$ cat src/rtl/cf_fft_1024_8_phase_seq.sv
// cf_fft_1024_8_phase_seq: frame/phase sequencer and per-phase lane capture for the bit-serial FFT
module cf_fft_1024_8_phase_seq #(
  parameter int COUNT_W = 10,
  parameter int PHASE_W = 3
) (
  input  logic               clock_c,
  input  logic               reset_i,
  input  logic               enable_i,
  input  logic               sync_i,
  input  logic               data_i,
  output logic [PHASE_W-1:0] phase_o,
  output logic [COUNT_W-1:0] count_o,
  output logic               valid_o,
  output logic               sync_o,
  output logic               lane_def_o,
  output logic               lane_p2_o,
  output logic               lane_p4_o,
  output logic               lane_p6_o,
  output logic               resync_err_o
);
  typedef enum logic {IDLE, RUN} state_t;
  state_t state, state_n;
  logic [COUNT_W-1:0] count_n;
  logic [PHASE_W-1:0] ph_n;
  logic sync_n, err_n, acc, at_end, is_p2, is_p4, is_p6;
  assign at_end = &count_o;
  assign acc = enable_i & ((state == RUN) | sync_i);
  assign valid_o = (state == RUN);
  assign phase_o = count_o[PHASE_W-1:0];
  always_comb begin
    state_n = state;
    count_n = count_o;
    sync_n = 1'b0;
    err_n = resync_err_o;
    if (enable_i && state == IDLE && sync_i) begin
      state_n = RUN;
      count_n = '0;
      sync_n = 1'b1;
    end else if (enable_i && state == RUN) begin
      count_n = sync_i ? '0 : count_o + 1'b1;
      sync_n = sync_i | at_end;
      err_n = resync_err_o | (sync_i & ~at_end);
    end
  end
  // lanes are keyed on the phase the incoming sample is about to take
  assign ph_n = count_n[PHASE_W-1:0];
  assign is_p2 = (ph_n == PHASE_W'(2));
  assign is_p4 = (ph_n == PHASE_W'(4));
  assign is_p6 = (ph_n == PHASE_W'(6));
  always_ff @(posedge clock_c) begin
    if (reset_i) begin
      state <= IDLE;
      count_o <= '0;
      sync_o <= 1'b0;
      resync_err_o <= 1'b0;
      lane_def_o <= 1'b0;
      lane_p2_o <= 1'b0;
      lane_p4_o <= 1'b0;
      lane_p6_o <= 1'b0;
    end else begin
      state <= state_n;
      count_o <= count_n;
      sync_o <= sync_n;
      resync_err_o <= err_n;
      lane_p2_o <= (acc && is_p2) ? data_i : lane_p2_o;
      lane_p4_o <= (acc && is_p4) ? data_i : lane_p4_o;
      lane_p6_o <= (acc && is_p6) ? data_i : lane_p6_o;
      lane_def_o <= (acc && !(is_p2 || is_p4 || is_p6)) ? data_i : lane_def_o;
    end
  end
endmodule

$ cat config.mk
export PLATFORM = asap7
export DESIGN_NAME = cf_fft_1024_8_phase_seq
export DESIGN_NICKNAME = d
export VERILOG_FILES = /design/src/rtl/cf_fft_1024_8_phase_seq.sv
export SDC_FILE = /design/constraint.sdc
export NUM_CORES = 1
export LEC_CHECK = 0
export BUFFER_PORTS_ARGS = -buffer_cell BUFx2_ASAP7_75t_R
export CORE_MARGIN = 0.75
export CORE_UTILIZATION = 47
export CORNER = BC
export CTS_CLUSTER_DIAMETER = 10
export DETAILED_ROUTE_END_ITERATION = 6
export MAX_ROUTING_LAYER = M5
export PLACE_DENSITY = 0.76
export SETUP_SLACK_MARGIN = 2.0
export SLEW_MARGIN = 20
export SYNTH_ARGS = -nofsm -noshare
export SYNTH_HDL_FRONTEND = slang
export SYNTH_SLANG_ARGS = --single-unit
$ cat constraint.sdc
# times in ps, capacitances in fF
create_clock -name clock_c -period 160 [get_ports clock_c]
set_input_delay 16 -clock clock_c [delete_from_list [all_inputs] [get_ports clock_c]]
set_output_delay 16 -clock clock_c [all_outputs]
set_load 2 [all_outputs]
Yosys cells after proc, flatten, opt, wreduce, memory -nomap -nowiden --
Cells that the tools add are included. Widths: inputs -> output; s select.
Word-level totals: register bits after elaboration 17, bits in latches 0, bits in writable memories 0, memory bits (read-only) 0, input bits 5, output and inout port bits 20, word-level logic and storage cells 39, memories 0
Operators by class: add/subtract/negate cells 1, multipliers 0, divide/modulo/power cells 0, $lt $le $gt $ge 0, equal/unequal tests 3, shift-type cells 0, mux-type cells 5, bitwise operators 8, reduce and logical (&&, ||, !) cells 13
Operator list (number):
- $add 10x1->10 const B | 1
- $mux 10 | 1
- $reduce_and 10->1 | 1
- $logic_and 1x1->1 | 7
- $eq 3x3->1 const B | 2
- $mux 3 | 2
- $eq 3x2->1 const B | 1
- $not 1->1 | 3
- $or 1x1->1 | 3
- $and 1x1->1 | 2
- $logic_or 1x1->1 | 2
- $mux 1 | 2
- $reduce_and 2->1 | 1
- $reduce_or 2->1 | 1
- $logic_not 1->1 | 1

Logic depth before layout (Yosys ltp) --
Gate-level depths: netlist of run 1.
depth after elaboration 9, depth in mapped cells 6, depth with buffers taken out 4

Worst setup path before layout of run 1 --
OpenSTA, ideal clock, no wires.
path type register -> register, from register count_o[2], to register count_o[8], setup time 14.9 ps, arrival time 151.3 ps, data required time 145.1 ps, setup slack -6.2 ps, stages on the path, launching flop included 7, buffers on the path 2, clock period less this slack 166.2 ps, cell sequence DFFHQNx1 BUFx6f OR4x1 OR3x1 BUFx6f OR3x1 AOI21x1
Between the ends: longest elaborated chain between the ends 2
Ends and longest elaborated chain:
- start: declaration | RTL line 12 | output logic [COUNT_W-1:0] count_o,
- start signal: assignment | RTL line 62 | count_o <= count_n;
- $add 10x1->10 | RTL line 40 | count_n = sync_i ? '0 : count_o + 1'b1;
- $mux 10 | RTL line 40
Every way passes these cells. A chain may end at the register's enable or synchronous reset.

Worst setup path after layout of run 1 --
from register count_o[1], to register count_o[8]
Same word-level chain as after synthesis.

==> results of run 1 <==
==> layer usage <==
layer | wire length (microns) | part of all wire [%] | global-route usage, % | up-vias
M1 | - | - | - | 398
M2 | 80 | 39 | 13.2 | 481
M3 | 95 | 47 | 11.9 | 68
M4 | 16 | 7.8 | 2.67 | 19
M5 | 12 | 5.9 | 3.48 | 0
M6 | 0 | 0 | - | 0
M7 | 0 | 0 | - | -
==> metrics by stage <==
| stage | total power [W] | setup WS, ps |
|---|---|---|
| final | 0.000275 | 4.92 |
| after global routing | 0.000283 | 0.767 |
| after floorplan | 0.000188 | -5.15 |
| after detailed placement | 0.000197 | -1.35 |
| after CTS | 0.000275 | 4.29 |
| after global placement | 0.000197 | 0.483 |
==> flip-flops by register name, summed over array words and instances, names as in the netlist <==
signal and count:
count_o 10, resync_err_o 1, lane_def_o 1, valid_o 1, lane_p4_o 1, lane_p2_o 1, sync_o 1, lane_p6_o 1
==> worst paths after layout <==
path	slack [ps]	end	from	cells past startpoint
setup / recovery	5	count_o[8]	count_o[1]	4
hold / removal	5	lane_p4_o	data_i	2
setup reg to reg	5	count_o[8]	count_o[1]	4
hold reg to reg	44	count_o[8]	count_o[8]	1
==> layout make-up <==
class | count | area [sq um]
clock buffer | 4 | 0.292
fill | 136 | 9.05
inverter | 20 | 0.889
multi-input combinational | 57 | 5.74
sequential | 17 | 4.96
tap | 36 | 1.05
timing repair buffer | 35 | 2.68
==> logic make-up (layout without fill, tap and decap cells) <==
logic type / after synthesis / after routing / share of synthesized area, %
and+or+nand+nor: 39 / 39 / 29.4
buffers and inverters: 27 / 59 / 12.8
DFF: 17 / 17 / 40.4
AOI/OAI and AO/OA: 16 / 16 / 14.7
xor gates and xnor gates: 2 / 2 / 2.62
==> synth_stat cells (all sizes together) <==
| library cell | count | area, sq um |
|---|---|---|
| OR2 | 2 | 0.175 |
| DFFHQN | 17 | 4.96 |
| OR4 | 4 | 0.408 |
| AND2 | 4 | 0.350 |
| OA211 | 4 | 0.467 |
| XNOR2 | 2 | 0.321 |
| AOI21 | 3 | 0.350 |
| AND4 | 2 | 0.204 |
| OA21 | 2 | 0.204 |
| AO21 | 1 | 0.0875 |
| OR3 | 9 | 0.787 |
| AND3 | 9 | 0.802 |
| NAND2 | 4 | 0.350 |
| NOR2 | 2 | 0.175 |
| OAI21 | 6 | 0.700 |
| BUF | 7 | 0.700 |
| INV | 20 | 0.875 |
| OR5 | 3 | 0.350 |
==> power by group <==
| part | switching, W | internal [W] | leakage (nW) | total, W |
|---|---|---|---|---|
| Clock | 0.0000500 | 0.0000334 | 0.174 | 0.0000834 |
| Combinational | 0.0000149 | 0.0000117 | 7.20 | 0.0000266 |
| Sequential | 0.00000252 | 0.000162 | 2.79 | 0.000165 |
==> worst reg2reg max path, delay by kind of cell, from the launching register on <==
family	cells	stage delay, ps
flip-flops	1	43
AO/OA/AOI/OAI	1	10
AND/OR/NAND/NOR	3	94
==> repair_timing <==
item                                    CTS  global route
pin swaps                                 0             1
endpoints found under the setup margin    1             3
hold buffers                              1             1
setup buffers                             0             1
gates resized for setup                   1             1
endpoints found under the hold margin     2             1
==> results.py, run 1 <==
metrics = {
    "clock_network": {
        "clock_path_buffers": 2,
        "cts_htree_levels": 1,
        "clkSlewWorstSetupHoldPaths_ps": 21,
        "cts_tree": "built",
        "clkLatencyLatePin_ps": 32,
        "ctsRootBufferMaster": "BUFx2",
        "clock_sink_count": 17,
        "cts-buffers-inserted": 3,
    },
    "critical_path": {
        "cp_num_buf_inv": 0,
        "worstPathMaxFanout": 8,
        "timing.critical_path.to_type": "register",
        "setup.worst_path.start_class": "register",
        "worst-endpoint-required_ps": 184,
        "cpPeakStageDelay_ps": 43,
        "timing_worst_setup_path_type": "reg -> reg",
        "crit_arrival_ps": 179,
        "critical_path.cell_chain": "OR4x1, OR3x2, OR3x1, AOI21x1",
        "slowest_cp_cell": "DFFHQNx1",
        "critical-path-top-delay-family": "simple AND/OR/NAND/NOR gates",
    },
    "final_layout": {
        "syn_to_final_growth_pct": 27.3,
        "drive_above_1_share_pct": 42.1,
        "layout.core_utilization_pct": 63.3,
        "finalNonFillerCells": 169,
        "layout.cell_area.non_filler_sq_um": 15.6,
        "mostFrequentLayoutCell": "BUFx2",
        "number_of_nets_in_the_final_layout": 139,
        "layout.cells.most_common_list": "30 x BUFx2, 19 x INVx1, 17 x DFFHQNx1",
        "antenna-diode-count": 0,
    },
    "yosys": {
        "synth-seq-area-share_pct": 40.4,
        "post_synth_instance_area_sq_um": 12.3,
        "ys_ff_latch": 17,
        "synth_nets": 106,
        "synthesis.instances": 101,
        "ys.warnings.count": 1,
        "synth.distinct_cells": 21,
        "syn_area_per_cell_sq_um": 0.121,
    },
    "timing": {
        "finalHoldWorstSlack_ps": 4.87,
        "finalCriticalPeriod_ps": 155,
        "grt_setup_unrepaired": "true",
        "hold_violations": 0,
        "final-setup-viol-count": 0,
        "timing.clock.skew_ps": 1.82,
        "timing_max_transition_violations_final": 0,
        "top_achievable_clock_speed_mhz": 6450,
        "worst_pin_slew_ps": 51.4,
        "timing.final.crit_share_pct": 96.9,
        "worst_slew_margin_rel_pct": 83.9,
        "tns_ps": 0,
    },
    "floorplan": {
        "initial_core_util_pct": 49.7,
        "design.core.area_sq_um": 24.7,
        "standard_cell_row_count": 18,
        "floorplan.io_pins": 25,
        "chipWidth_microns": 6.61,
        "design.die.area_sq_um": 43.7,
        "fp.dieH_microns": 6.61,
    },
    "routing": {
        "wl_per_cell_microns": 1.21,
        "dr_total_vias": 966,
        "drt_iter0_drc": 28,
        "number_of_nets_with_antenna_violations_after_detailed_routing": 0,
        "via_per_inst": 5.72,
        "dr.pass1.iters": 2,
        "totalWireLength_microns": 204,
        "post-route-drc-count": 0,
    },
    "global_route": {
        "globalRouteTotalUtil_pct": 8.25,
        "vias_in_the_first_global_route": 905,
        "overflow": 0,
        "global_route_wire_length_before_repair_microns": 351,
        "grt_max_degree": 11,
    },
    "status": {
        "status": "finished, final reports clean",
    },
    "power": {
        "p_leak_nw": 10.2,
        "vdd.ir_drop.worst_mv": 6.59,
        "power_per_cell_area_mw_per_mm2": 17600,
    },
    "min_path": {
        "holdCritPathClass": "in -> reg",
    },
    "placement": {
        "dp.final_hpwl_microns": 162,
        "gp_congestion": 0.519,
        "port-buffer-count": 24,
        "dp_cells": 162,
        "placement.cell_area_sq_um": 15.1,
    },
    "job": {
        "maxcap_violations": 0,
    },
}
Note: power is estimated with default switching activity, not from simulation.
==> run 2, diff against run 1 <==
--- a/config.mk
+++ b/config.mk
@@ -6,13 +6,15 @@
 export NUM_CORES = 1
 export LEC_CHECK = 0
 export BUFFER_PORTS_ARGS = -buffer_cell BUFx2_ASAP7_75t_R
+export CELL_PAD_IN_SITES_DETAIL_PLACEMENT = 0
+export CELL_PAD_IN_SITES_GLOBAL_PLACEMENT = 1
 export CORE_MARGIN = 0.75
-export CORE_UTILIZATION = 47
+export CORE_UTILIZATION = 36
 export CORNER = BC
 export CTS_CLUSTER_DIAMETER = 10
 export DETAILED_ROUTE_END_ITERATION = 6
 export MAX_ROUTING_LAYER = M5
-export PLACE_DENSITY = 0.76
+export PLACE_DENSITY_LB_ADDON = 0.1
 export SETUP_SLACK_MARGIN = 2.0
 export SLEW_MARGIN = 20
 export SYNTH_ARGS = -nofsm -noshare
==> results.py, run 2 (same netlist as run 1, synthesis figures left out) <==
metrics = {
    "status": {
        "status": "finished, final reports clean",
    },
    "routing": {
        "post-route-drc-count": 0,
        "dr.pass1.iters": 2,
        "dr_total_vias": 939,
        "totalWireLength_microns": 224,
        "wl_per_cell_microns": 1.23,
        "via_per_inst": 5.16,
        "drt_iter0_drc": 13,
        "number_of_nets_with_antenna_violations_after_detailed_routing": 0,
    },
    "global_route": {
        "globalRouteTotalUtil_pct": 7.43,
        "overflow": 0,
        "grt_max_degree": 11,
        "global_route_wire_length_before_repair_microns": 373,
        "vias_in_the_first_global_route": 906,
    },
    "min_path": {
        "holdCritPathClass": "in -> reg",
    },
    "timing": {
        "worst_slew_margin_rel_pct": 86.9,
        "finalCriticalPeriod_ps": 157,
        "worst_pin_slew_ps": 41.9,
        "worst_slack_ps": 3.27,
        "hold_violations": 0,
        "timing_max_transition_violations_final": 0,
        "timing.final.crit_share_pct": 98.0,
        "timing.clock.skew_ps": 2.11,
        "final-setup-viol-count": 0,
        "grt_setup_unrepaired": "true",
        "finalHoldWorstSlack_ps": 4.29,
        "top_achievable_clock_speed_mhz": 6380,
    },
    "critical_path": {
        "worstPathMaxFanout": 4,
        "worst-endpoint-required_ps": 185,
        "critical_path.cell_chain": "BUFx3, OR2x2, OR3x2, OR4x1, AOI21x1",
        "cp_num_buf_inv": 1,
        "crit_arrival_ps": 182,
        "cpPeakStageDelay_ps": 43,
        "timing.critical_path.to_type": "register",
        "timing_worst_setup_path_type": "reg -> reg",
        "critical-path-top-delay-family": "simple AND/OR/NAND/NOR gates",
        "setup.worst_path.start_class": "register",
        "slowest_cp_cell": "DFFHQNx1",
    },
    "placement": {
        "dp.final_hpwl_microns": 178,
        "gp_congestion": 0.510,
        "place_ws_ps": -2.31,
        "dp_cells": 173,
        "port-buffer-count": 24,
    },
    "clock_network": {
        "clock_path_buffers": 2,
        "cts_htree_levels": 1,
        "clock_sink_count": 17,
        "ctsRootBufferMaster": "BUFx2",
        "clkSlewWorstSetupHoldPaths_ps": 22,
        "clkLatencyLatePin_ps": 33,
        "cts-buffers-inserted": 3,
        "cts_tree": "built",
    },
    "final_layout": {
        "finalNonFillerCells": 182,
        "layout.cells.most_common_list": "30 x BUFx2, 18 x INVx1, 17 x DFFHQNx1",
        "mostFrequentLayoutCell": "BUFx2",
        "largest_reg_flops": 10,
        "syn_to_final_growth_pct": 34.0,
        "reg_with_most_ffs": "count_o",
        "drive_above_1_share_pct": 46.4,
        "number_of_nets_in_the_final_layout": 146,
        "antenna-diode-count": 0,
        "layout.core_utilization_pct": 50.2,
    },
    "power": {
        "power_per_cell_area_mw_per_mm2": 16900,
        "p_leak_nw": 11.2,
        "vdd.ir_drop.worst_mv": 9.22,
    },
    "job": {
        "maxcap_violations": 0,
    },
    "floorplan": {
        "floorplan.io_pins": 25,
        "standard_cell_row_count": 21,
        "initial_core_util_pct": 37.4,
        "design.core.area_sq_um": 32.8,
        "design.die.area_sq_um": 53.8,
        "fp.dieH_microns": 7.34,
        "chipWidth_microns": 7.34,
    },
}
## run 2: worst register-to-register path, delay by kind of cell, from the launching register on
family	cells	stage delay, ps
simple gates	3	78
compound gates	1	10
flops	1	43
buf+inv	1	17
## run 2: through the flow
step / setup TNS, ps / cell area (sq um) / total power [W]
6_report: 0 / 16.4 / 0.000278
5_1_grt: -0.965 / 16.4 / 0.000286
4_1_cts: 0 / 16.1 / 0.000280
3_5_place_dp: -2.44 / 15.7 / 0.000199
3_3_place_gp: -0.805 / 15.7 / 0.000199
2_1_floorplan: -6.42 / 12.3 / 0.000188
## run 2: worst paths after layout
kind / depth (start not counted) / endpoint / startpoint / slack (ps)
setup reg to reg: 5 / sync_o / count_o[1] / 3
hold / removal: 2 / lane_p4_o / data_i / 4
setup / recovery: 5 / sync_o / count_o[1] / 3
hold reg to reg: 1 / count_o[8] / count_o[8] / 45
## run 2: per-layer routing
metal | wire length [microns] | vias to the layer above | GRT usage [%]
M3 | 105 | 36 | 11.0
M5 | 10 | 0 | 2.21
M7 | 0 | - | -
M2 | 92 | 475 | 12.1
M1 | - | 412 | -
M6 | 0 | 0 | -
M4 | 16 | 16 | 2.68
## run 2: repair_timing
item                                    in CTS  in global routing
setup buffers                                0                  3
hold buffers                                 2                  0
endpoints found under the setup margin       2                  5
cloned                                       0                  0
pin swaps                                    0                  3
resized for setup                            2                  2
endpoints found under the hold margin        2                  0
## run 2: report_power, final
group | leakage [nW] | internal [W] | switching [W]
registers | 2.79 | 0.000162 | 0.00000192
logic | 8.22 | 0.0000132 | 0.0000159
clock network | 0.174 | 0.0000334 | 0.0000515
## run 2: layout make-up
type	count	area, sq um
clock buffers	4	0.292
multi-input cells	57	5.76
flip-flops and latches	17	4.96
repair buffers	42	3.30
inverters	20	0.904
well taps	42	1.22
fillers	197	16.3
==> run 3, diff against run 2 <==
--- a/config.mk
+++ b/config.mk
@@ -6,6 +6,7 @@
 export NUM_CORES = 1
 export LEC_CHECK = 0
 export BUFFER_PORTS_ARGS = -buffer_cell BUFx2_ASAP7_75t_R
+export CAP_MARGIN = 20
 export CELL_PAD_IN_SITES_DETAIL_PLACEMENT = 0
 export CELL_PAD_IN_SITES_GLOBAL_PLACEMENT = 1
 export CORE_MARGIN = 0.75
==> constraint.sdc (replaced) <==
# times in ps, capacitances in fF
create_clock -name clock_c -period 140 [get_ports clock_c]
set_input_delay 14 -clock clock_c [delete_from_list [all_inputs] [get_ports clock_c]]
set_output_delay 14 -clock clock_c [all_outputs]
set_load 2 [all_outputs]
==> results.py, run 3 (same netlist as run 1, synthesis figures left out) <==
metrics = {
    "power": {
        "vdd.ir_drop.worst_mv": 10.5,
        "p_leak_nw": 14.0,
        "power_per_cell_area_mw_per_mm2": 17900,
    },
    "routing": {
        "totalWireLength_microns": 238,
        "drt_iter0_drc": 11,
        "wl_per_cell_microns": 1.23,
        "via_per_inst": 5.20,
        "routed_length_on_m4_microns": 14,
        "number_of_nets_with_antenna_violations_after_detailed_routing": 0,
        "post-route-drc-count": 0,
        "dr_total_vias": 1004,
        "dr.pass1.iters": 3,
        "m2_wire_length_microns": 89,
        "m3_length_microns": 122,
    },
    "placement": {
        "gp_congestion": 0.522,
        "dp_cells": 177,
        "place_ws_ps": -22.6,
        "placement.cell_area_sq_um": 16.1,
        "port-buffer-count": 24,
        "dp.final_hpwl_microns": 187,
    },
    "floorplan": {
        "design.core.area_sq_um": 32.8,
        "design.die.area_sq_um": 53.8,
        "fp.dieH_microns": 7.34,
        "standard_cell_row_count": 21,
        "chipWidth_microns": 7.34,
        "floorplan.io_pins": 25,
        "initial_core_util_pct": 37.4,
    },
    "critical_path": {
        "setup.worst_path.start_class": "register",
        "critical_path.cell_chain": "OR4x1, OR3x2, OR3x1, AOI21x1",
        "cpPeakStageDelay_ps": 43,
        "timing_worst_setup_path_type": "reg -> reg",
        "worstPathMaxFanout": 8,
        "worst-endpoint-required_ps": 165,
        "slowest_cp_cell": "DFFHQNx1",
        "timing.critical_path.to_type": "register",
        "crit_arrival_ps": 181,
    },
    "min_path": {
        "holdCritPathClass": "in -> reg",
    },
    "timing": {
        "timing_max_transition_violations_final": 0,
        "worst_pin_slew_ps": 40.9,
        "timing.final.crit_share_pct": 111,
        "finalHoldWorstSlack_ps": 2.20,
        "hold_violations": 0,
        "final-setup-viol-count": 13,
        "grt_setup_unrepaired": "true",
        "timing.clock.skew_ps": 2.20,
        "finalCriticalPeriod_ps": 155,
        "worst_slew_margin_rel_pct": 87.2,
        "top_achievable_clock_speed_mhz": 6430,
        "worst_slack_ps": -15.4,
    },
    "clock_network": {
        "ctsRootBufferMaster": "BUFx2",
        "clock_path_buffers": 2,
        "clock_sink_count": 17,
        "clkLatencyLatePin_ps": 33,
        "cts_htree_levels": 1,
        "cts_tree": "built",
        "cts-buffers-inserted": 3,
        "clkSlewWorstSetupHoldPaths_ps": 22,
    },
    "global_route": {
        "vias_in_the_first_global_route": 1086,
        "overflow": 0,
        "global_route_wire_length_before_repair_microns": 418,
        "globalRouteTotalUtil_pct": 8.35,
        "grt_max_degree": 11,
    },
    "final_layout": {
        "syn_to_final_growth_pct": 48.3,
        "layout.cell_area.non_filler_sq_um": 18.2,
        "sequential_cell_area_sq_um": 4.97,
        "antenna-diode-count": 0,
        "mostFrequentLayoutCell": "BUFx3",
        "reg_with_most_ffs": "count_o",
        "final.fill_count": 190,
        "multiInputGateArea_sq_um": 5.76,
        "number_of_nets_in_the_final_layout": 157,
        "largest_reg_flops": 10,
        "layout.cells.most_common_list": "25 x BUFx3, 22 x BUFx2, 16 x DFFHQNx1",
        "drive_above_1_share_pct": 53.0,
        "finalNonFillerCells": 193,
    },
    "status": {
        "violations_in_the_final_reports": "negative setup slack",
        "status": "finished with violations",
    },
    "job": {
        "maxcap_violations": 0,
    },
}
-- run 3: changes by cell type in the layout (fill, tap and decap cells not counted), sizes merged --
cell,delta
BUF,+11
-- run 3: layout make-up --
| cell class | instances | share of cell area, % |
|---|---|---|
| clock buffer | 4 | 1.60 |
| sequential | 17 | 27.3 |
| multi-input combinational | 57 | 31.7 |
| tap | 42 | 6.74 |
| timing repair buffer | 53 | 27.3 |
| inverter | 20 | 5.37 |
-- run 3: per-stage QoR --
step | total power (W) | util (%) | setup TNS [ps]
finish | 0.000326 | 55.5 | -61.8
global route | 0.000335 | 55.5 | -139
CTS | 0.000328 | 54.3 | -66.6
detailed placement | 0.000230 | 49.0 | -132
global placement | 0.000230 | 49.0 | -122
floorplan | 0.000216 | - | -157
-- run 3: worst max-delay path: cells and delay by family (launching register included) --
family | cells | cell delay (ps)
AOI/OAI and AO/OA | 1 | 10
and+or+nand+nor | 3 | 93
DFF | 1 | 43
-- run 3: worst paths after layout --
check / start / endpoint / slack, ps / depth (start not counted)
max: count_o[1] / count_o[8] / -15 / 4
min: data_i / lane_p4_o / 2 / 2
max reg2reg: count_o[1] / count_o[8] / -15 / 4
min reg2reg: count_o[8] / count_o[8] / 45 / 1
-- run 3: report_power, final --
part / switching [W] / internal [W] / total [W]
Combinational: 0.0000192 / 0.0000202 / 0.0000395
Sequential: 0.00000260 / 0.000186 / 0.000188
Clock: 0.0000603 / 0.0000382 / 0.0000985
Total: 0.0000821 / 0.000244 / 0.000326
-- run 3: per-layer routing --
layer	part of all wire (%)	track usage, %	vias up
M7	0	-	-
M6	0	-	0
M5	5.5	3.49	0
M4	5.9	2.11	16
M3	51	14.1	41
M2	37	11.5	513
M1	-	-	434
-- run 3: repair_timing --
action                                 in CTS  in global routing
hold buffers                                2                  0
setup endpoints to repair                  18                 21
endpoints found under the hold margin       2                  0
setup buffers                               8                  3
pin swaps                                   5                  7
gates resized for setup                    23                  7
